Note: the PDK is modified. The flow below ran on ASAP7 with modified .lib files, in which the cells' delays, pin capacitances and power were randomly rescaled. The results are therefore not those of the original ASAP7. The other PDK files (.lef, .gds, wire RC) are unchanged.

==> config.mk <==
export PLATFORM = asap7
export DESIGN_NAME = memory_bus_sequencer
export DESIGN_NICKNAME = d
export VERILOG_FILES = /design/src/rtl/memory_bus_sequencer_pkg.sv /design/src/rtl/memory_bus_sequencer_wait_state_counter.sv /design/src/rtl/memory_bus_sequencer.sv
export SDC_FILE = /design/constraint.sdc
export NUM_CORES = 1
export LEC_CHECK = 0
export ABC_AREA = 1
export BC_NLDM_LIB_FILES = /design/modified/asap7sc7p5t_AO_RVT_FF_nldm_211120.lib /design/modified/asap7sc7p5t_INVBUF_RVT_FF_nldm_220122.lib /design/modified/asap7sc7p5t_OA_RVT_FF_nldm_211120.lib /design/modified/asap7sc7p5t_SIMPLE_RVT_FF_nldm_211120.lib /design/modified/asap7sc7p5t_SEQ_RVT_FF_nldm_220123.lib
export BUFFER_PORTS_ARGS = -buffer_cell BUFx2_ASAP7_75t_R
export CAP_MARGIN = 20
export CORE_MARGIN = 1
export CORE_UTILIZATION = 50
export CORNER = BC
export CTS_BUF_LIST = BUFx16f_ASAP7_75t_R
export CTS_CLUSTER_DIAMETER = 20
export DETAILED_ROUTE_END_ITERATION = 12
export PLACE_DENSITY_LB_ADDON = 0.08
export SYNTH_ARGS = -nofsm -noshare
export SYNTH_HDL_FRONTEND = slang
export SYNTH_HIERARCHICAL = 1
export SYNTH_MINIMUM_KEEP_SIZE = 0
export SYNTH_SLANG_ARGS = --single-unit
==> constraint.sdc <==
# times in ps, capacitances in fF
create_clock -name CLK -period 450 [get_ports CLK]
set_input_delay 67.5 -clock CLK [delete_from_list [all_inputs] [get_ports CLK]]
set_output_delay 67.5 -clock CLK [all_outputs]
set_load 0.5 [all_outputs]
==> src/rtl/memory_bus_sequencer_pkg.sv <==
// Shared state encodings, byte-enable constants and lane-steering helpers
// for the asynchronous SRAM bus sequencer.
package memory_bus_sequencer_pkg;

   typedef enum logic [1:0] {
      MBS_IDLE   = 2'd0,
      MBS_SETUP  = 2'd1,
      MBS_ACCESS = 2'd2,
      MBS_HOLD   = 2'd3
   } mbs_state_e;

   // Active-low byte enables: BE_LO enables only the low lane, BE_HI only the high lane.
   localparam logic [1:0] BE_WORD = 2'b00;
   localparam logic [1:0] BE_LO   = 2'b10;
   localparam logic [1:0] BE_HI   = 2'b01;
   localparam logic [1:0] BE_NONE = 2'b11;

   function automatic logic [1:0] be_select(input logic is_write, input logic byte_acc,
                                            input logic a0);
      if (!is_write || !byte_acc) return BE_WORD;
      return a0 ? BE_HI : BE_LO;
   endfunction

   function automatic logic [15:0] write_lanes(input logic byte_acc, input logic [15:0] data);
      return byte_acc ? {data[7:0], data[7:0]} : data;
   endfunction

   function automatic logic [15:0] read_steer(input logic byte_acc, input logic a0,
                                              input logic [15:0] data);
      if (!byte_acc) return data;
      return a0 ? {8'h00, data[15:8]} : {8'h00, data[7:0]};
   endfunction

endpackage

==> src/rtl/memory_bus_sequencer_wait_state_counter.sv <==
// 3-bit down-counter that times the ACCESS phase; zero marks the final
// ACCESS cycle.
module wait_state_counter (
   input  logic       clk,
   input  logic       reset,
   input  logic       load,
   input  logic [2:0] load_value,
   input  logic       dec,
   output logic       zero
);

   logic [2:0] count;

   always_ff @(posedge clk) begin
      if (reset)
         count <= 3'd0;
      else if (load)
         count <= load_value;
      else if (dec && count != 3'd0)
         count <= count - 3'd1;
   end

   assign zero = (count == 3'd0);

endmodule

==> src/rtl/memory_bus_sequencer.sv <==
// Turns a single-cycle read/write request into a timed asynchronous SRAM cycle
// (SETUP, ACCESS x (WAIT_STATES+1), HOLD) with byte-lane steering and read capture.
module memory_bus_sequencer
   import memory_bus_sequencer_pkg::*;
#(
   parameter int unsigned WAIT_STATES = 1
) (
   input  logic        CLK,
   input  logic        RESET,
   input  logic [15:0] ADDR,
   input  logic [15:0] DIN,
   input  logic        RD_REQ,
   input  logic        WR_REQ,
   input  logic        BYTEX,
   output logic        BUSY,
   output logic        DONE,
   output logic        BUS_ERR,
   output logic [15:0] DOUT,
   output logic [14:0] MEM_ADDR,
   output logic        MEM_CE_N,
   output logic        MEM_OE_N,
   output logic        MEM_WE_N,
   output logic [1:0]  MEM_BE_N,
   output logic [15:0] MEM_DOUT,
   output logic        MEM_DOE,
   input  logic [15:0] MEM_DIN,
   output mbs_state_e  DBG_STATE
);

   // Handshake: RD_REQ/WR_REQ are sampled only in IDLE or HOLD (BUSY=0); an accepted
   // request yields exactly one DONE pulse in HOLD, a rejected one exactly one BUS_ERR
   // pulse on the following cycle. The requester holds its request until BUSY=0.

   localparam logic [2:0] WS_LOAD = 3'(WAIT_STATES);

   mbs_state_e state_q, state_d;
   logic       byte_q, a0_q, wr_q;
   logic       req_ok, req_bad;
   logic       accept, reject;
   logic       cnt_load, cnt_dec, cnt_zero;

   assign req_ok  = (RD_REQ ^ WR_REQ) & ~(~BYTEX & ADDR[0]);
   assign req_bad = (RD_REQ | WR_REQ) & ~req_ok;

   wait_state_counter u_wait_state_counter (
      .clk        (CLK),
      .reset      (RESET),
      .load       (cnt_load),
      .load_value (WS_LOAD),
      .dec        (cnt_dec),
      .zero       (cnt_zero)
   );

   always_comb begin
      state_d  = state_q;
      accept   = 1'b0;
      reject   = 1'b0;
      cnt_load = 1'b0;
      cnt_dec  = 1'b0;
      case (state_q)
         MBS_IDLE: begin
            if (req_ok) begin
               state_d = MBS_SETUP;
               accept  = 1'b1;
            end else begin
               reject  = req_bad;
            end
         end
         MBS_SETUP: begin
            state_d  = MBS_ACCESS;
            cnt_load = 1'b1;
         end
         MBS_ACCESS: begin
            if (cnt_zero) state_d = MBS_HOLD;
            else          cnt_dec = 1'b1;
         end
         MBS_HOLD: begin
            if (req_ok) begin
               state_d = MBS_SETUP;
               accept  = 1'b1;
            end else begin
               state_d = MBS_IDLE;
               reject  = req_bad;
            end
         end
         default: state_d = MBS_IDLE;
      endcase
   end

   // Every output is registered from the next state so that no request input
   // reaches a MEM_* pin combinationally.
   always_ff @(posedge CLK) begin
      if (RESET) begin
         state_q  <= MBS_IDLE;
         byte_q   <= 1'b0;
         a0_q     <= 1'b0;
         wr_q     <= 1'b0;
         BUSY     <= 1'b0;
         DONE     <= 1'b0;
         BUS_ERR  <= 1'b0;
         DOUT     <= 16'h0000;
         MEM_ADDR <= 15'h0000;
         MEM_CE_N <= 1'b1;
         MEM_OE_N <= 1'b1;
         MEM_WE_N <= 1'b1;
         MEM_BE_N <= BE_NONE;
         MEM_DOUT <= 16'h0000;
         MEM_DOE  <= 1'b0;
      end else begin
         state_q  <= state_d;
         BUSY     <= (state_d == MBS_SETUP) || (state_d == MBS_ACCESS);
         DONE     <= (state_d == MBS_HOLD);
         BUS_ERR  <= reject;
         MEM_OE_N <= ~((state_d == MBS_ACCESS) && !wr_q);
         MEM_WE_N <= ~((state_d == MBS_ACCESS) && wr_q);

         if (accept) begin
            byte_q   <= BYTEX;
            a0_q     <= ADDR[0];
            wr_q     <= WR_REQ;
            MEM_ADDR <= ADDR[15:1];
            MEM_DOUT <= write_lanes(BYTEX, DIN);
            MEM_BE_N <= be_select(WR_REQ, BYTEX, ADDR[0]);
            MEM_DOE  <= WR_REQ;
            MEM_CE_N <= 1'b0;
         end else if (state_d == MBS_IDLE) begin
            MEM_CE_N <= 1'b1;
            MEM_BE_N <= BE_NONE;
            MEM_DOE  <= 1'b0;
         end

         // Capture on the edge that closes the last ACCESS cycle.
         if (state_q == MBS_ACCESS && cnt_zero && !wr_q)
            DOUT <= read_steer(byte_q, a0_q, MEM_DIN);
      end
   end

   assign DBG_STATE = state_q;

endmodule

==> asap7_excerpts/config.mk <==
# From asap7/config.mk (excerpt)
# The design's config.mk overrides what is set with ?=.
export DONT_USE_CELLS          = *x1p*_ASAP7* *xp*_ASAP7*
export DONT_USE_CELLS          += SDF* ICG*
export IO_PLACER_H             ?= M4
export IO_PLACER_V             ?= M5
export PLACE_DENSITY ?= 0.60
export MIN_ROUTING_LAYER       ?= M2
export MIN_CLK_ROUTING_LAYER   ?= M4
export MAX_ROUTING_LAYER       ?= M7
==> asap7_excerpts/tech.lef <==
# From asap7/lef/asap7_tech_1x_201209.lef (excerpt)
LAYER M1
  TYPE ROUTING ;
  DIRECTION VERTICAL ;
  PITCH 0.036 ;
  WIDTH 0.018 ;
END M1
LAYER M2
  TYPE ROUTING ;
  DIRECTION HORIZONTAL ;
  WIDTH 0.018 ;
  PITCH 0.045 0.036 ;
END M2
LAYER M3
  TYPE ROUTING ;
  DIRECTION VERTICAL ;
  PITCH 0.036 ;
  WIDTH 0.018 ;
END M3
LAYER M4
  TYPE ROUTING ;
  DIRECTION HORIZONTAL ;
  PITCH 0.048 ;
  WIDTH 0.024 ;
END M4
LAYER M5
  TYPE ROUTING ;
  DIRECTION VERTICAL ;
  PITCH 0.048 ;
  WIDTH 0.024 ;
END M5
LAYER M6
  TYPE ROUTING ;
  DIRECTION HORIZONTAL ;
  PITCH 0.064 ;
  WIDTH 0.032 ;
END M6
LAYER M7
  TYPE ROUTING ;
  DIRECTION VERTICAL ;
  PITCH 0.064 ;
  WIDTH 0.032 ;
  TYPE ROUTING ;
  DIRECTION VERTICAL ;
END M7
# From asap7/lef/asap7sc7p5t_28_R_1x_220121a.lef (excerpt)
SITE asap7sc7p5t
  CLASS CORE ;
  SIZE 0.054 BY 0.270 ;
END asap7sc7p5t
==> asap7_excerpts/setRC.tcl <==
# From asap7/setRC.tcl (excerpt)
# Resistance in kohm and capacitance in fF, per um of wire. Final timing uses extracted values instead.
set_layer_rc -layer M2 -resistance 4.62311E-02 -capacitance 1.84542E-01
set_layer_rc -layer M3 -resistance 3.63251E-02 -capacitance 1.53955E-01
set_layer_rc -layer M4 -resistance 2.03083E-02 -capacitance 1.89434E-01
set_layer_rc -layer M5 -resistance 1.93005E-02 -capacitance 1.71593E-01
set_layer_rc -layer M6 -resistance 1.18619E-02 -capacitance 1.76146E-01
set_layer_rc -layer M7 -resistance 1.25311E-02 -capacitance 1.47030E-01
set_wire_rc -signal -resistance 3.23151E-02 -capacitance 1.73323E-01
set_wire_rc -clock -resistance 5.13971E-02 -capacitance 1.44549E-01
==> asap7_excerpts/modified/cells.lib <==
/* modified .lib (not the original values) */
/* An excerpt, not the whole library; the values are the modified ones that the flow read. Cells:
   for some kinds of gate, the type with the most total area after synthesis (run 1). Some cells of
   the worst setup path after synthesis (run 1) are included. Delay tables are given for some arcs
   of that path, cut to the rows and columns near its slews and loads. Further tables are examples,
   with their first few index points only. All files have the units and conditions of the first.
   Everything else is left out. */
/* /design/modified/asap7sc7p5t_AO_RVT_FF_nldm_211120.lib (modified) */
library (asap7sc7p5t_AO_RVT_FF_nldm_211120) {
  delay_model : table_lookup;
  capacitive_load_unit (1,ff);
  leakage_power_unit : "1pW";
  time_unit : "1ps";
  voltage_unit : "1V";
  nom_voltage : 0.77;
  lu_table_template (delay_template_7x7_x1) {
    variable_1 : input_net_transition;
    variable_2 : total_output_net_capacitance;
  }
  power_lut_template (power_template_7x7_x1) {
    variable_1 : input_transition_time;
    variable_2 : total_output_net_capacitance;
  }
  cell (AOI21x1_ASAP7_75t_R) {
    area : 0.11664;
    leakage_power () {
      value : 55.7469;
    }
    pin (Y) {
      direction : output;
      function : "(!A1 * !B) + (!A2 * !B)";
      max_capacitance : 23.04;
      timing () {
        related_pin : "A1";
        timing_sense : negative_unate;
        timing_type : combinational;
        cell_fall (delay_template_7x7_x1) {
          index_1 ("5, 10, 20, 40");
          index_2 ("0.36, 0.72, 1.44");
          values ( \
            "7.99388, 9.0993, 11.3322", \
            "9.82189, 11.1508, 13.4106", \
            "12.2417, 13.9133, 16.9319", \
            "15.1995, 17.3961, 21.3662" \
          );
        }
      }
      internal_power () {
        related_pin : "B";
        when : "(!A1 * !A2)";
        rise_power (power_template_7x7_x1) {
          index_1 ("5, 10, 20");
          index_2 ("0.36, 0.72, 1.44");
          values ( \
            "0.328048, 0.332878, 0.337898", \
            "0.322527, 0.325207, 0.329934", \
            "0.326815, 0.327773, 0.329493" \
          );
        }
      }
    }
    pin (A1) {
      direction : input;
      capacitance : 1.31418;
    }
    pin (A2) {
      direction : input;
      capacitance : 1.15516;
    }
    pin (B) {
      direction : input;
      capacitance : 1.31612;
    }
  }
}
/* /design/modified/asap7sc7p5t_INVBUF_RVT_FF_nldm_220122.lib (modified) */
library (asap7sc7p5t_INVBUF_RVT_FF_nldm_211120) {
  lu_table_template (delay_template_7x7_x1) {
    variable_1 : input_net_transition;
    variable_2 : total_output_net_capacitance;
  }
  cell (BUFx2_ASAP7_75t_R) {
    area : 0.0729;
    leakage_power () {
      value : 74.8016;
    }
    pin (Y) {
      direction : output;
      function : "A";
      max_capacitance : 92.16;
    }
    pin (A) {
      direction : input;
      capacitance : 0.715532;
    }
  }
  cell (BUFx4f_ASAP7_75t_R) {
    area : 0.11664;
    pin (Y) {
      direction : output;
      function : "A";
      max_capacitance : 184.32;
      timing () {
        related_pin : "A";
        timing_sense : positive_unate;
        timing_type : combinational;
        cell_fall (delay_template_7x7_x1) {
          index_1 ("40, 80, 160");
          index_2 ("5.76, 11.52");
          values ( \
            "26.8668, 31.1521", \
            "34.0921, 38.5781", \
            "44.1414, 48.9075" \
          );
        }
      }
    }
    pin (A) {
      direction : input;
      capacitance : 1.35154;
    }
  }
  cell (INVx1_ASAP7_75t_R) {
    area : 0.04374;
    leakage_power () {
      value : 25.7668;
    }
    pin (Y) {
      direction : output;
      function : "!A";
      max_capacitance : 46.08;
      timing () {
        related_pin : "A";
        timing_sense : negative_unate;
        timing_type : combinational;
        cell_fall (delay_template_7x7_x1) {
          index_1 ("20, 40");
          index_2 ("0.72, 1.44, 2.88");
          values ( \
            "10.3435, 14.1227, 19.9589", \
            "12.9979, 18.0932, 25.9851" \
          );
        }
      }
    }
    pin (A) {
      direction : input;
      capacitance : 0.724739;
    }
  }
}
/* /design/modified/asap7sc7p5t_SIMPLE_RVT_FF_nldm_211120.lib (modified) */
library (asap7sc7p5t_SIMPLE_RVT_FF_nldm_250407) {
  lu_table_template (delay_template_7x7) {
    variable_1 : input_net_transition;
    variable_2 : total_output_net_capacitance;
  }
  power_lut_template (power_template_7x7) {
    variable_1 : input_transition_time;
    variable_2 : total_output_net_capacitance;
  }
  cell (AND2x2_ASAP7_75t_R) {
    area : 0.08748;
    cell_leakage_power : 129.773;
    leakage_power () {
      value : 129.773;
    }
    pin (Y) {
      direction : output;
      function : "(A * B)";
      max_capacitance : 92.16;
      timing () {
        related_pin : "A";
        timing_sense : positive_unate;
        timing_type : combinational;
        cell_rise (delay_template_7x7) {
          index_1 ("5, 10, 20");
          index_2 ("1.44, 2.88");
          values ( \
            "17.152, 20.0889", \
            "18.2968, 21.2309", \
            "20.34, 23.2897" \
          );
        }
      }
    }
    pin (A) {
      direction : input;
      capacitance : 0.718219;
    }
    pin (B) {
      direction : input;
      capacitance : 0.732804;
    }
  }
  cell (NAND2x1_ASAP7_75t_R) {
    area : 0.08748;
    cell_leakage_power : 50.3857;
    leakage_power () {
      value : 50.3857;
    }
    pin (Y) {
      direction : output;
      function : "(!A) + (!B)";
      max_capacitance : 46.08;
      internal_power () {
        related_pin : "B";
        rise_power (power_template_7x7) {
          index_1 ("5, 10, 20");
          index_2 ("0.72, 1.44");
          values ( \
            "0.264172, 0.288825", \
            "0.24094, 0.26233", \
            "0.232727, 0.245523" \
          );
        }
      }
    }
    pin (A) {
      direction : input;
      capacitance : 1.08977;
    }
    pin (B) {
      direction : input;
      capacitance : 1.09136;
    }
  }
  cell (NAND3x2_ASAP7_75t_R) {
    area : 0.2916;
    pin (Y) {
      direction : output;
      function : "(!A) + (!B) + (!C)";
      max_capacitance : 92.16;
      timing () {
        related_pin : "C";
        timing_sense : negative_unate;
        timing_type : combinational;
        cell_rise (delay_template_7x7) {
          index_1 ("40, 80");
          index_2 ("2.88, 5.76");
          values ( \
            "26.6374, 31.8987", \
            "36.4265, 43.1295" \
          );
        }
      }
    }
    pin (A) {
      direction : input;
      capacitance : 2.92001;
    }
    pin (B) {
      direction : input;
      capacitance : 2.84915;
    }
    pin (C) {
      direction : input;
      capacitance : 2.64347;
    }
  }
  cell (NOR2x1_ASAP7_75t_R) {
    area : 0.08748;
    cell_leakage_power : 42.2031;
    leakage_power () {
      value : 42.2031;
    }
    pin (Y) {
      direction : output;
      function : "(!A * !B)";
      max_capacitance : 46.08;
    }
    pin (A) {
      direction : input;
      capacitance : 1.31822;
    }
    pin (B) {
      direction : input;
      capacitance : 1.33607;
    }
  }
  cell (NOR2x2_ASAP7_75t_R) {
    area : 0.1458;
    pin (Y) {
      direction : output;
      function : "(!A * !B)";
      max_capacitance : 92.16;
      timing () {
        related_pin : "B";
        timing_sense : negative_unate;
        timing_type : combinational;
        cell_fall (delay_template_7x7) {
          index_1 ("40, 80, 160");
          index_2 ("5.76, 11.52, 23.04");
          values ( \
            "29.5954, 42.2237, 62.6457", \
            "38.2538, 54.9163, 80.3734", \
            "49.5994, 71.6872, 105.166" \
          );
        }
      }
    }
    pin (A) {
      direction : input;
      capacitance : 2.55106;
    }
    pin (B) {
      direction : input;
      capacitance : 2.69416;
    }
  }
  cell (OR2x2_ASAP7_75t_R) {
    area : 0.08748;
    cell_leakage_power : 158.063;
    leakage_power () {
      value : 158.063;
    }
    pin (Y) {
      direction : output;
      function : "(A) + (B)";
      max_capacitance : 92.16;
      timing () {
        related_pin : "A";
        timing_sense : positive_unate;
        timing_type : combinational;
        cell_rise (delay_template_7x7) {
          index_1 ("5, 10, 20");
          index_2 ("1.44, 2.88, 5.76");
          values ( \
            "17.1404, 19.9668, 24.9493", \
            "19.0133, 21.8323, 26.8241", \
            "22.5431, 25.362, 30.3406" \
          );
        }
      }
    }
    pin (A) {
      direction : input;
      capacitance : 0.706166;
    }
    pin (B) {
      direction : input;
      capacitance : 0.703612;
    }
  }
  cell (TIEHIx1_ASAP7_75t_R) {
    area : 0.04374;
    cell_leakage_power : 0.579447;
    leakage_power () {
      value : 0.579447;
    }
    pin (H) {
      direction : output;
      function : "1";
    }
  }
  cell (XNOR2x2_ASAP7_75t_R) {
    area : 0.16038;
    cell_leakage_power : 123.492;
    leakage_power () {
      value : 123.492;
    }
    pin (Y) {
      direction : output;
      function : "(A * B) + (!A * !B)";
      max_capacitance : 92.16;
      timing () {
        related_pin : "A";
        timing_sense : non_unate;
        timing_type : combinational;
        cell_rise (delay_template_7x7) {
          index_1 ("5, 10, 20");
          index_2 ("1.44, 2.88");
          values ( \
            "21.15, 23.4628", \
            "22.3285, 24.6468", \
            "24.3912, 26.7065" \
          );
        }
      }
    }
    pin (A) {
      direction : input;
      capacitance : 1.20129;
    }
    pin (B) {
      direction : input;
      capacitance : 1.12592;
    }
  }
}
/* /design/modified/asap7sc7p5t_SEQ_RVT_FF_nldm_220123.lib (modified) */
library (asap7sc7p5t_SEQ_RVT_FF_nldm_220123) {
  lu_table_template (delay_template_7x7) {
    variable_1 : input_net_transition;
    variable_2 : total_output_net_capacitance;
  }
  power_lut_template (passive_power_template_7x1) {
    variable_1 : input_transition_time;
  }
  cell (DFFHQNx1_ASAP7_75t_R) {
    area : 0.2916;
    leakage_power () {
      value : 156.726;
    }
    pin (QN) {
      direction : output;
      function : "IQN";
      max_capacitance : 46.08;
      timing () {
        related_pin : "CLK";
        timing_sense : non_unate;
        timing_type : rising_edge;
        cell_fall (delay_template_7x7) {
          index_1 ("5, 10, 20");
          index_2 ("5.76, 11.52, 23.04");
          values ( \
            "66.0574, 85.4161, 121.123", \
            "68.0597, 87.3991, 123.128", \
            "71.6135, 90.9926, 126.683" \
          );
        }
      }
    }
    pin (CLK) {
      direction : input;
      capacitance : 0.610752;
      internal_power () {
        when : "(!D * !QN)";
        fall_power (passive_power_template_7x1) {
          index_1 ("5, 10, 20");
          values ( \
            "0.912422, 0.905057, 0.898503" \
          );
        }
      }
    }
    pin (D) {
      direction : input;
      capacitance : 0.726979;
    }
    ff (IQN,IQNN) {
      clocked_on : "CLK";
      next_state : "!D";
    }
  }
}
The following results are with the modified .lib, not the original.
======== The excerpt's cells in the synthesized netlist (run 1) ========
instances and area
  library cell      count  total area (um2)
  DFFHQNx1          64     18.662
  NAND2x1           129    11.285
  AOI21x1           57     6.648
  INVx1             70     3.062
  AND2x2            11     0.962
  BUFx2             10     0.729
  NAND3x2           2      0.583
  BUFx4f            4      0.467
  NOR2x1            4      0.350
  XNOR2x2           2      0.321
  OR2x2             3      0.262
  NOR2x2            1      0.146
  TIEHIx1           1      0.044
  other types (14)  60     8.529
  total             418    52.051

======== Slew, load and delay along the worst setup path after synthesis (run 1) ========
OpenSTA, ideal clock, no wires.
launch
  path type ............................... register to register
  clock arrival at the launching flip-flop .. 0.0 ps
arcs
  library cell  arc        edges         slew at the input (ps)  load (fF)  arc delay (ps)
  DFFHQNx1      CLK to QN  rise to fall  0.0                     6.16       65.4
  NAND3x2       C to Y     fall to rise  52.5                    2.96       29.9
  INVx1         A to Y     rise to fall  31.3                    2.09       19.5
  NAND3x1       C to Y     fall to rise  24.1                    5.56       33.8
  NOR2x2        B to Y     rise to fall  49.1                    7.90       36.6
  BUFx4f        A to Y     fall to fall  47.6                    10.91      32.1
  NAND2x1       B to Y     fall to rise  19.8                    1.30       13.4
  AOI21x1       A1 to Y    rise to fall  15.5                    0.72       12.7
at the end point
  data arrival time ....................... 243.4 ps
  required time ........................... 433.1 ps
  slack ................................... 189.7 ps

The following results are with the modified .lib, not the original.
==> results of run 1 <==
## stage by stage
stage / setup slack (ps) / power [mW] / instance area (um^2) / util [%] / hold slack [ps]
global route: 135 / 1.01 / 64.1 / 63.2 / 41.7
finish: 148 / 0.987 / 64.1 / 63.2 / 43.8
detailed placement: 123 / 0.667 / 60.4 / 59.6 / 44.4
global placement: 128 / 0.665 / 60.4 / 59.6 / 44.0
CTS: 150 / 0.994 / 64.1 / 63.2 / 44.0
floorplan: 190 / 0.619 / 52.1 / - / 43.3
## sequential cells by signal, indices dropped and copies added, names as in the netlist
| name | flops |
|---|---|
| DBG_STATE | 2 |
| u_wait_state_counter/count | 3 |
| BUS_ERR | 1 |
| MEM_BE_N | 2 |
| BUSY | 1 |
| DOUT | 16 |
| MEM_OE_N | 1 |
| byte_q | 1 |
| MEM_DOE | 1 |
| wr_q | 1 |
| MEM_ADDR | 15 |
| MEM_CE_N | 1 |
| MEM_WE_N | 1 |
| DONE | 1 |
| a0_q | 1 |
| MEM_DOUT | 16 |
## worst max path at each step
stage / to / depth (start not counted) / start / slack, ps
global route: MEM_ADDR[11] / 4 / DBG_STATE[1] / 135
detailed placement: MEM_ADDR[13] / 8 / BYTEX / 123
finish: MEM_ADDR[11] / 4 / DBG_STATE[1] / 148
floorplan: DOUT[5] / 7 / u_wait_state_counter/count[0] / 190
global placement: MEM_ADDR[11] / 8 / BYTEX / 128
CTS: MEM_ADDR[13] / 4 / DBG_STATE[1] / 150
## cell type report
class	instances	area (um^2)	area share, %
Multi-Input combinational cell	257	27.7	43.3
Sequential cell	64	18.7	29.1
Timing Repair Buffer	113	8.28	12.9
Inverter	74	3.47	5.41
Clock buffer	10	3.21	5.00
Tap cell	74	2.16	3.37
Tie cell	3	0.131	0.205
Clock inverter	6	0.452	0.705
## logic make-up (layout without fill, tap and decap cells)
logic type	after synthesis	count (layout)
AO/OA/AOI/OAI	61	61
other	2	3
buffers and inverters	95	203
XOR/XNOR	5	5
flip-flops	64	64
AND/OR/NAND/NOR	191	191
## critical path, cell delays in order (launching register included)
cell and delay (ps):
DFFHQNx1 73, XNOR2x2 64, NAND3x2 97, NAND2x1 19, AOI21x1 17
## cells in the mapped netlist, drive strengths merged
| cell | n | area, um^2 |
|---|---|---|
| AND3 | 2 | 0.175 |
| XOR2 | 2 | 0.321 |
| INV | 74 | 3.47 |
| NAND3 | 38 | 6.36 |
| BUF | 21 | 2.10 |
| AO21 | 4 | 0.350 |
| XNOR2 | 3 | 0.496 |
| AOI21 | 57 | 6.65 |
| OR3 | 1 | 0.0875 |
| AND2 | 11 | 0.962 |
| TIEHI | 1 | 0.0437 |
| OR2 | 3 | 0.262 |
| DFFHQN | 64 | 18.7 |
| TIELO | 1 | 0.0437 |
| NAND2 | 131 | 11.6 |
| NOR2 | 5 | 0.496 |
## power by group
part           internal, mW  switching [mW]  leakage, nW
sequential            0.343          0.0209         10.7
combinational         0.110           0.182         21.6
clock                 0.207           0.124         3.05
## routing by layer
| layer | vias up | share of wire (%) | GRT usage (%) |
|---|---|---|---|
| M1 | 1464 | - | - |
| M4 | 71 | 8.8 | 3.53 |
| M3 | 171 | 47 | 15.8 |
| M5 | 0 | 5.9 | 4.06 |
| M6 | 0 | 0 | 0 |
| M7 | - | 0 | 0 |
| M2 | 1706 | 38 | 16.3 |
## cell usage in the layout (no fill, tap or decap), drive strengths merged
| master | netlist | final |
|---|---|---|
| NAND2 | 131 | 131 |
| OR2 | 3 | 3 |
| XNOR2 | 3 | 3 |
| INV | 74 | 80 |
| XOR2 | 2 | 2 |
| DFFHQN | 64 | 64 |
| AOI21 | 57 | 57 |
| TIELO | 1 | 2 |
| AND2 | 11 | 11 |
| NAND3 | 38 | 38 |
| NOR2 | 5 | 5 |
| BUF | 21 | 123 |
| OR3 | 1 | 1 |
| TIEHI | 1 | 1 |
| AO21 | 4 | 4 |
| AND3 | 2 | 2 |
==> run_results.csv, run 1 <==
group,metric,value,unit
sta,worstMarginPinSlew,168,ps
clock_network,worstSkewPairLatency,44,ps
route,wl_m2,360,um
clock_network,path_clk_slew,10,ps
clock_network,clock_path_buffers,2,
logic_synthesis,synth_fa_ha_area_share,0,%
route,avgViaCountPerCell,5.68,
layout,antenna_cells,0,
route,drt-wirelength-per-cell,1.56,um
floorplanning,core,101,um^2
placed_design,dp.cells,585,
logic_synthesis,synth_comb_area_leader,"simple AND/OR/NAND/NOR gates",
sta,grt_setup_unrepaired,"no",
global_route,grt_pass1_wl,1.56,mm
layout,syn2layout_area_growth,23.1,%
route,routed_wl,937,um
critical_path,worstSetupPathType,"reg -> reg",
floorplanning,io_pins,111,
clock_network,cts_resized,0,
route,drtIter0Drc,70,
route,route.m4.wl,82,um
critical_path,r2r_start,"DBG_STATE[1]",
global_route,grt_pass1_vias,3602,
sta,fmax,3310,MHz
logic_synthesis,synth_cell_type_count,27,
logic_synthesis,yosys_warnings,33,
critical_path,reg2reg_slack,148,ps
floorplanning,die_w,12.2,um
critical_path,arrival,326,ps
logic_synthesis,synthCells,418,
min_path,hold-path-endpoint,"MEM_ADDR[1]",
min_path,hold_depth,3,
clock_network,clockRootBuffer,"BUFx16f",
sta,fin_crit,302,ps
sta,clock-skew-final,4.18,ps
floorplanning,die_y,12.2,um
layout,nNetsFinal,575,
critical_path,setup.worst_path.end_class,"register",
outcome,outcome,"complete, no violations",
clock_network,cts_setup_buffers,0,
sta,tns,0,ps
clock_network,clkSinkCount,64,
critical_path,reg2regPathDepth,4,
power,ir_drop,5.44,mV
layout,final_cells,601,
route,wl_m3,438,um
placed_design,port_buffers,110,
min_path,hp-class,"in -> reg",
layout,layout-drive-gt1-share,29.6,%
route,drc_errors,0,
floorplanning,dieArea,149,um^2
logic_synthesis,ys_seq_elements,64,
logic_synthesis,synth_compound_area_share,13.4,%
sta,slew_violations,0,
route,dr.pass1.iters,3,
clock_network,postCtsHoldBufs,0,
global_route,grt_max_degree,36,
clock_network,cts_tree,"built",
route,via_count,3412,
layout,fillers,604,
clock_network,cts_buffers,9,
critical_path,cp.required,474,ps
power,leakage,35.4,nW
placed_design,hpwl,701,um
run,drv_cap,0,
sta,hold_violations,0,
sta,maxSlewHeadroom,47.5,%
sta,finalSetupViolCount,0,
logic_synthesis,synth.avg_cell_area,0.125,um^2
global_route,grt_usage,8.07,%
route,ant_nets,0,
critical_path,start_kind,"register",
logic_synthesis,synthSimpleGateAreaFrac,38.3,%
logic_synthesis,netlist_area,52.1,um^2
clock_network,htree_num_levels,3,
logic_synthesis,synth-xor-area-share,1.57,%
critical_path,cp_max_fo,34,
min_path,min_from,"ADDR[2]",
critical_path,r2r-end,"MEM_ADDR[11]",
sta,finalCritPeriodShare,67.1,%
floorplanning,rows,37,
power,p_per_area,15400,mW/mm^2
floorplanning,initial_core_util,51.3,%
placed_design,gp_congestion,0.505,
logic_synthesis,ys_seq_area_share,35.9,%
global_route,grt.overflow.total,0,
Note: power is estimated with default switching activity, not from simulation.
==> run 2, diff against run 1 <==
Settings changed: ABC_AREA 1 to 0, CORE_UTILIZATION 50 to 46.
Clock period 450 ps to 269 ps, I/O delays scaled along.
The following results are with the modified .lib, not the original.
==> run_results.csv, run 2 <==
group,metric,value,unit
logic_synthesis,synth.avg_cell_area,0.123,um^2
logic_synthesis,synth_top_area_share,44.8,%
power,ir_drop,8.08,mV
route,avgViaCountPerCell,5.90,
sta,fmax,3970,MHz
clock_network,path_clk_slew,11,ps
outcome,outcome,"complete, no violations",
clock_network,clockRootBuffer,"BUFx16f",
sta,finalSetupViolCount,0,
logic_synthesis,synthCells,338,
layout,mostFrequentLayoutCells,"BUFx2, INVx1, DFFHQNx1",
route,drt-wirelength-per-cell,1.62,um
global_route,grt_pass1_wl,1.39,mm
clock_network,cts_setup_buffers,0,
min_path,hp-class,"in -> reg",
route,wl_m3,366,um
clock_network,clkSinkCount,64,
layout,layout-drive-gt1-share,57.4,%
sta,tns,0,ps
route,dr.pass1.iters,4,
logic_synthesis,netlist_area,41.7,um^2
layout,final_cells,526,
critical_path,arrival,287,ps
clock_network,postCtsHoldBufs,0,
route,route.m4.wl,69,um
placed_design,dp.cells,510,
route,ant_nets,0,
logic_synthesis,yosys.area.top_type,"DFFHQNx1",
clock_network,cts_resized,0,
floorplanning,die_w,11.5,um
layout,antenna_cells,0,
floorplanning,io_pins,111,
logic_synthesis,synth_ff_type,"DFFHQNx1",
sta,fin_crit,252,ps
sta,worstMarginPinSlew,82.6,ps
logic_synthesis,synthArstFlopShare,0,%
layout,syn2layout_area_growth,30.3,%
min_path,hold_depth,2,
placed_design,hpwl,641,um
placed_design,port_buffers,110,
route,drc_errors,0,
placed_design,gp_congestion,0.509,
logic_synthesis,synth_cell_type_count,28,
logic_synthesis,yosysMostFrequentCell,"INVx1",
critical_path,worstSetupPathType,"reg -> reg",
route,wl_m2,348,um
route,routed_wl,851,um
critical_path,reg2reg_slack,17,ps
critical_path,r2r-end,"DOUT[2]",
critical_path,cp.required,304,ps
floorplanning,core,86.8,um^2
floorplanning,initial_core_util,48.0,%
sta,finalCritPeriodShare,93.7,%
route,drtIter0Drc,126,
clock_network,htree_num_levels,3,
layout,largestRegisters,"DOUT: 16 flops, MEM_DOUT: 16 flops, MEM_ADDR: 15 flops",
critical_path,cp_max_fo,10,
power,p_per_area,29200,mW/mm^2
layout,fillers,503,
sta,maxSlewHeadroom,74.2,%
global_route,grt.overflow.total,0,
sta,clock-skew-final,6.85,ps
floorplanning,die_y,11.5,um
clock_network,cts_buffers,9,
logic_synthesis,synthTopCellsByCount,"INVx1, DFFHQNx1, OA211x2, OR2x2, AO21x1",
sta,slew_violations,0,
clock_network,worstSkewPairLatency,47,ps
logic_synthesis,yosys_warnings,33,
run,drv_cap,0,
min_path,hold-path-endpoint,"u_wait_state_counter/count[2]",
critical_path,r2r_start,"a0_q",
power,leakage,37.7,nW
layout,layout_commonest_cell,"BUFx2",
logic_synthesis,ys_seq_elements,64,
min_path,min_from,"RESET",
logic_synthesis,synthTopCellsByArea,"DFFHQNx1, OA211x2, OR2x2",
power,finalPower,1.59,mW
global_route,grt_max_degree,34,
global_route,grt_pass1_vias,3095,
critical_path,setup.worst_path.end_class,"register",
floorplanning,rows,34,
clock_network,cts_tree,"built",
logic_synthesis,ys_seq_area_share,44.8,%
sta,grt_setup_unrepaired,"no",
layout,nNetsFinal,506,
sta,hold_violations,0,
clock_network,clock_path_buffers,2,
floorplanning,dieArea,133,um^2
critical_path,reg2regPathDepth,4,
critical_path,start_kind,"register",
route,via_count,3103,
global_route,grt_usage,7.93,%
-- run 2: changes by cell type in the layout (fill, tap and decap cells not counted), sizes merged, moves of 11 or more --
cell	previous run	this run
NAND3	38	0
AOI21	57	1
OA21	0	16
NAND2	131	9
OA211	0	44
OR2	3	43
AO21	4	23
AND3	2	13
-- run 2: worst max path at each step --
stage	startpoint	to	slack (ps)	depth (start not counted)
detailed placement	a0_q	DOUT[2]	15	4
global route	a0_q	DOUT[2]	12	4
global placement	a0_q	DOUT[2]	19	4
finish	a0_q	DOUT[2]	17	4
floorplan	u_wait_state_counter/count[0]	DOUT[6]	13	6
CTS	a0_q	DOUT[2]	18	4
-- run 2: per-stage QoR --
stage,utilization (%),setup slack (ps),hold slack [ps],instance area [um^2]
2_1_floorplan,-,13.4,34.5,41.7
6_report,62.6,16.8,17.2,54.3
4_1_cts,62.6,18.0,18.3,54.3
5_1_grt,62.6,11.8,20.7,54.3
3_5_place_dp,58.8,15.1,62.9,51.0
3_3_place_gp,58.8,18.8,62.3,51.0
-- run 2: power by group --
| group | switching [mW] | internal, mW | total, mW |
|---|---|---|---|
| registers | 0.0330 | 0.609 | 0.642 |
| logic | 0.202 | 0.237 | 0.439 |
| clock network | 0.194 | 0.313 | 0.507 |
| total | 0.429 | 1.16 | 1.59 |
-- run 2: cell type report --
type	instances	area (um^2)	share of cell area (%)
tie cells	3	0.131	0.242
clock buffers	9	2.89	5.32
flip-flops and latches	64	18.7	34.4
multi-input cells	182	18.0	33.2
clock inverters	7	0.437	0.805
well taps	68	1.98	3.65
repair buffers	121	8.98	16.5
inverters	72	3.22	5.93
-- run 2: cells by family (layout without fill, tap and decap cells) --
family | after synthesis | after routing | share of synthesized area [%]
buf+inv | 90 | 209 | 11.8
simple gates | 92 | 92 | 19.5
xor+xnor | 2 | 2 | 0.770
flops | 64 | 64 | 44.8
compound gates | 88 | 88 | 23.0
other cells | 2 | 3 | 0.210
-- run 2: per-layer routing --
metal | global-route usage [%] | vias up | part of all wire [%]
M7 | 0 | - | 0
M1 | - | 1313 | -
M4 | 3.20 | 69 | 8.1
M2 | 17.2 | 1547 | 41
M5 | 4.51 | 0 | 7.9
M3 | 14.3 | 174 | 43
M6 | 0 | 0 | 0
-- run 2: critical path, stage by stage, from the launching register on --
cell	delay [ps]
DFFHQNx1	81
NOR2x1	60
AO21x1	38
OR2x2	21
OA211x2	40
==> run 3, diff against run 2 <==
Settings changed: ABC_AREA 0 to 1, CORE_UTILIZATION 46 to 50.
Clock period 269 ps to 260 ps, I/O delays scaled along.
The following results are with the modified .lib, not the original.
==> run_results.csv, run 3 (synthesized netlist as in run 1, its figures left out) <==
group,metric,value,unit
outcome,outcome,"complete, no violations",
route,via_count,3470,
sta,maxSlewHeadroom,57.5,%
layout,antenna_cells,0,
clock_network,htree_num_levels,3,
sta,hold_violations,0,
sta,fin_ws,14.1,ps
placed_design,dp.cells,593,
sta,grt_setup_unrepaired,"no",
route,ant_nets,0,
critical_path,r2r-end,"DOUT[5]",
critical_path,path_cells,"NAND3x2, INVx1, NAND3x1, NOR2x2, BUFx3, NAND2x1, AOI21x1",
power,internal-power,1.12,mW
route,dr.pass1.iters,2,
placed_design,pre_cts_ws,6.20,ps
layout,mostFrequentLayoutCells,"NAND2x1, BUFx2, INVx1",
sta,fmax,4070,MHz
power,switching_share,33.2,%
floorplanning,core,101,um^2
clock_network,clockRootBuffer,"BUFx16f",
clock_network,clkSinkCount,64,
sta,finalCritPeriodShare,94.6,%
layout,final_cells,609,
layout,syn2layout_area_growth,24.3,%
placed_design,gp_congestion,0.519,
power,seq_power_share,37.4,%
global_route,grt_pass1_wl,1.56,mm
sta,finalSetupViolCount,0,
layout,nNetsFinal,583,
route,drc_errors,0,
critical_path,start_kind,"register",
min_path,hp-class,"in -> reg",
power,p_clk_share,31.2,%
global_route,grt.overflow.total,0,
route,avgViaCountPerCell,5.70,
sta,tns,0,ps
clock_network,clock_path_buffers,2,
route,drtIter0Drc,58,
power,ir_drop,12.0,mV
floorplanning,io_pins,111,
sta,worstMarginPinSlew,136,ps
layout,layout_commonest_cell,"NAND2x1",
power,leakage,36.2,nW
placed_design,hpwl,706,um
critical_path,slowest_stage,"DFFHQNx2",
sta,clock-skew-final,2.62,ps
floorplanning,die_y,12.2,um
min_path,min_from,"ADDR[2]",
layout,layout-drive-gt1-share,30.8,%
sta,fin_crit,246,ps
critical_path,cp_max_fo,16,
clock_network,worstSkewPairLatency,43,ps
floorplanning,die_w,12.2,um
placed_design,port_buffers,110,
clock_network,cts_buffers,9,
min_path,hold_depth,3,
critical_path,r2r_start,"u_wait_state_counter/count[1]",
critical_path,reg2regPathDepth,7,
layout,largestRegisters,"DOUT: 16 flops, MEM_DOUT: 16 flops, MEM_ADDR: 15 flops",
power,p_comb_share,31.4,%
layout,utilization,63.8,%
critical_path,arrival,280,ps
route,drt-wirelength-per-cell,1.54,um
power,p_switching,0.557,mW
critical_path,reg2reg_slack,14,ps
power,p_per_area,26000,mW/mm^2
clock_network,cts_setup_buffers,0,
route,routed_wl,938,um
clock_network,postCtsHoldBufs,0,
critical_path,setup.worst_path.end_class,"register",
critical_path,max_stage_delay,67,ps
critical_path,worstSetupPathType,"reg -> reg",
sta,slew_violations,0,
critical_path,cp.required,294,ps
floorplanning,rows,37,
floorplanning,initial_core_util,51.3,%
clock_network,path_clk_slew,10,ps
floorplanning,dieArea,149,um^2
run,drv_cap,0,
min_path,hold-path-endpoint,"MEM_ADDR[1]",
clock_network,cts_tree,"built",
global_route,grt_usage,8.12,%
global_route,grt_max_degree,36,
global_route,grt_pass1_vias,3580,
[run 3: worst max-delay path by stage]
stage	from	to	slack, ps	depth (start not counted)
3_5_place_dp	u_wait_state_counter/count[1]	DOUT[13]	6	6
6_report	u_wait_state_counter/count[1]	DOUT[5]	14	7
5_1_grt	u_wait_state_counter/count[1]	DOUT[13]	2	7
4_1_cts	u_wait_state_counter/count[1]	DOUT[13]	8	6
3_3_place_gp	u_wait_state_counter/count[1]	DOUT[13]	11	6
2_1_floorplan	u_wait_state_counter/count[0]	DOUT[5]	5	7
[run 3: cell type report]
cell class	instances	area (um^2)
tie cells	3	0.131
flip-flops and latches	64	18.7
repair buffers	121	9.10
fillers	590	36.7
inverters	74	3.47
multi-input cells	257	27.8
clock inverters	7	0.437
clock buffers	9	2.89
well taps	74	2.16
[run 3: repair_timing]
action / in CTS / in global routing
cloned: 0 / 0
gates resized for setup: 1 / 2
setup endpoints to repair: 1 / 12
[run 3: power by group through the flow]
stage | Combinational, mW | Clock (mW) | Sequential [mW]
2_1_floorplan | 0.435 | 0 | 0.636
3_3_place_gp | 0.526 | 0 | 0.640
3_5_place_dp | 0.527 | 0 | 0.640
4_1_cts | 0.531 | 0.529 | 0.628
5_1_grt | 0.555 | 0.542 | 0.630
6_report | 0.527 | 0.524 | 0.628
[run 3: metrics by stage]
stage	hold slack [ps]	power, mW	area, um^2
final	16.9	1.68	64.7
after global routing	16.2	1.73	64.7
after CTS	16.0	1.69	64.6
after detailed placement	45.5	1.17	61.3
after global placement	44.9	1.17	61.3
after floorplan	33.0	1.07	52.1
[run 3: routing by layer]
metal / wire length [um] / up-vias / global-route usage (%) / share of wire (%)
M5: 58 / 0 / 3.21 / 6.2
M4: 101 / 62 / 5.29 / 11
M6: 0 / 0 / 0 / 0
M3: 430 / 175 / 15.8 / 46
M2: 347 / 1754 / 15.8 / 37
M7: 0 / - / 0 / 0
M1: - / 1479 / - / -
[run 3: worst max-delay path: cells and delay by family, from the launching register on]
family | cells | cell delay [ps]
buffers and inverters | 2 | 54
AND/OR/NAND/NOR | 4 | 97
AO/OA/AOI/OAI | 1 | 15
flip-flops | 1 | 67
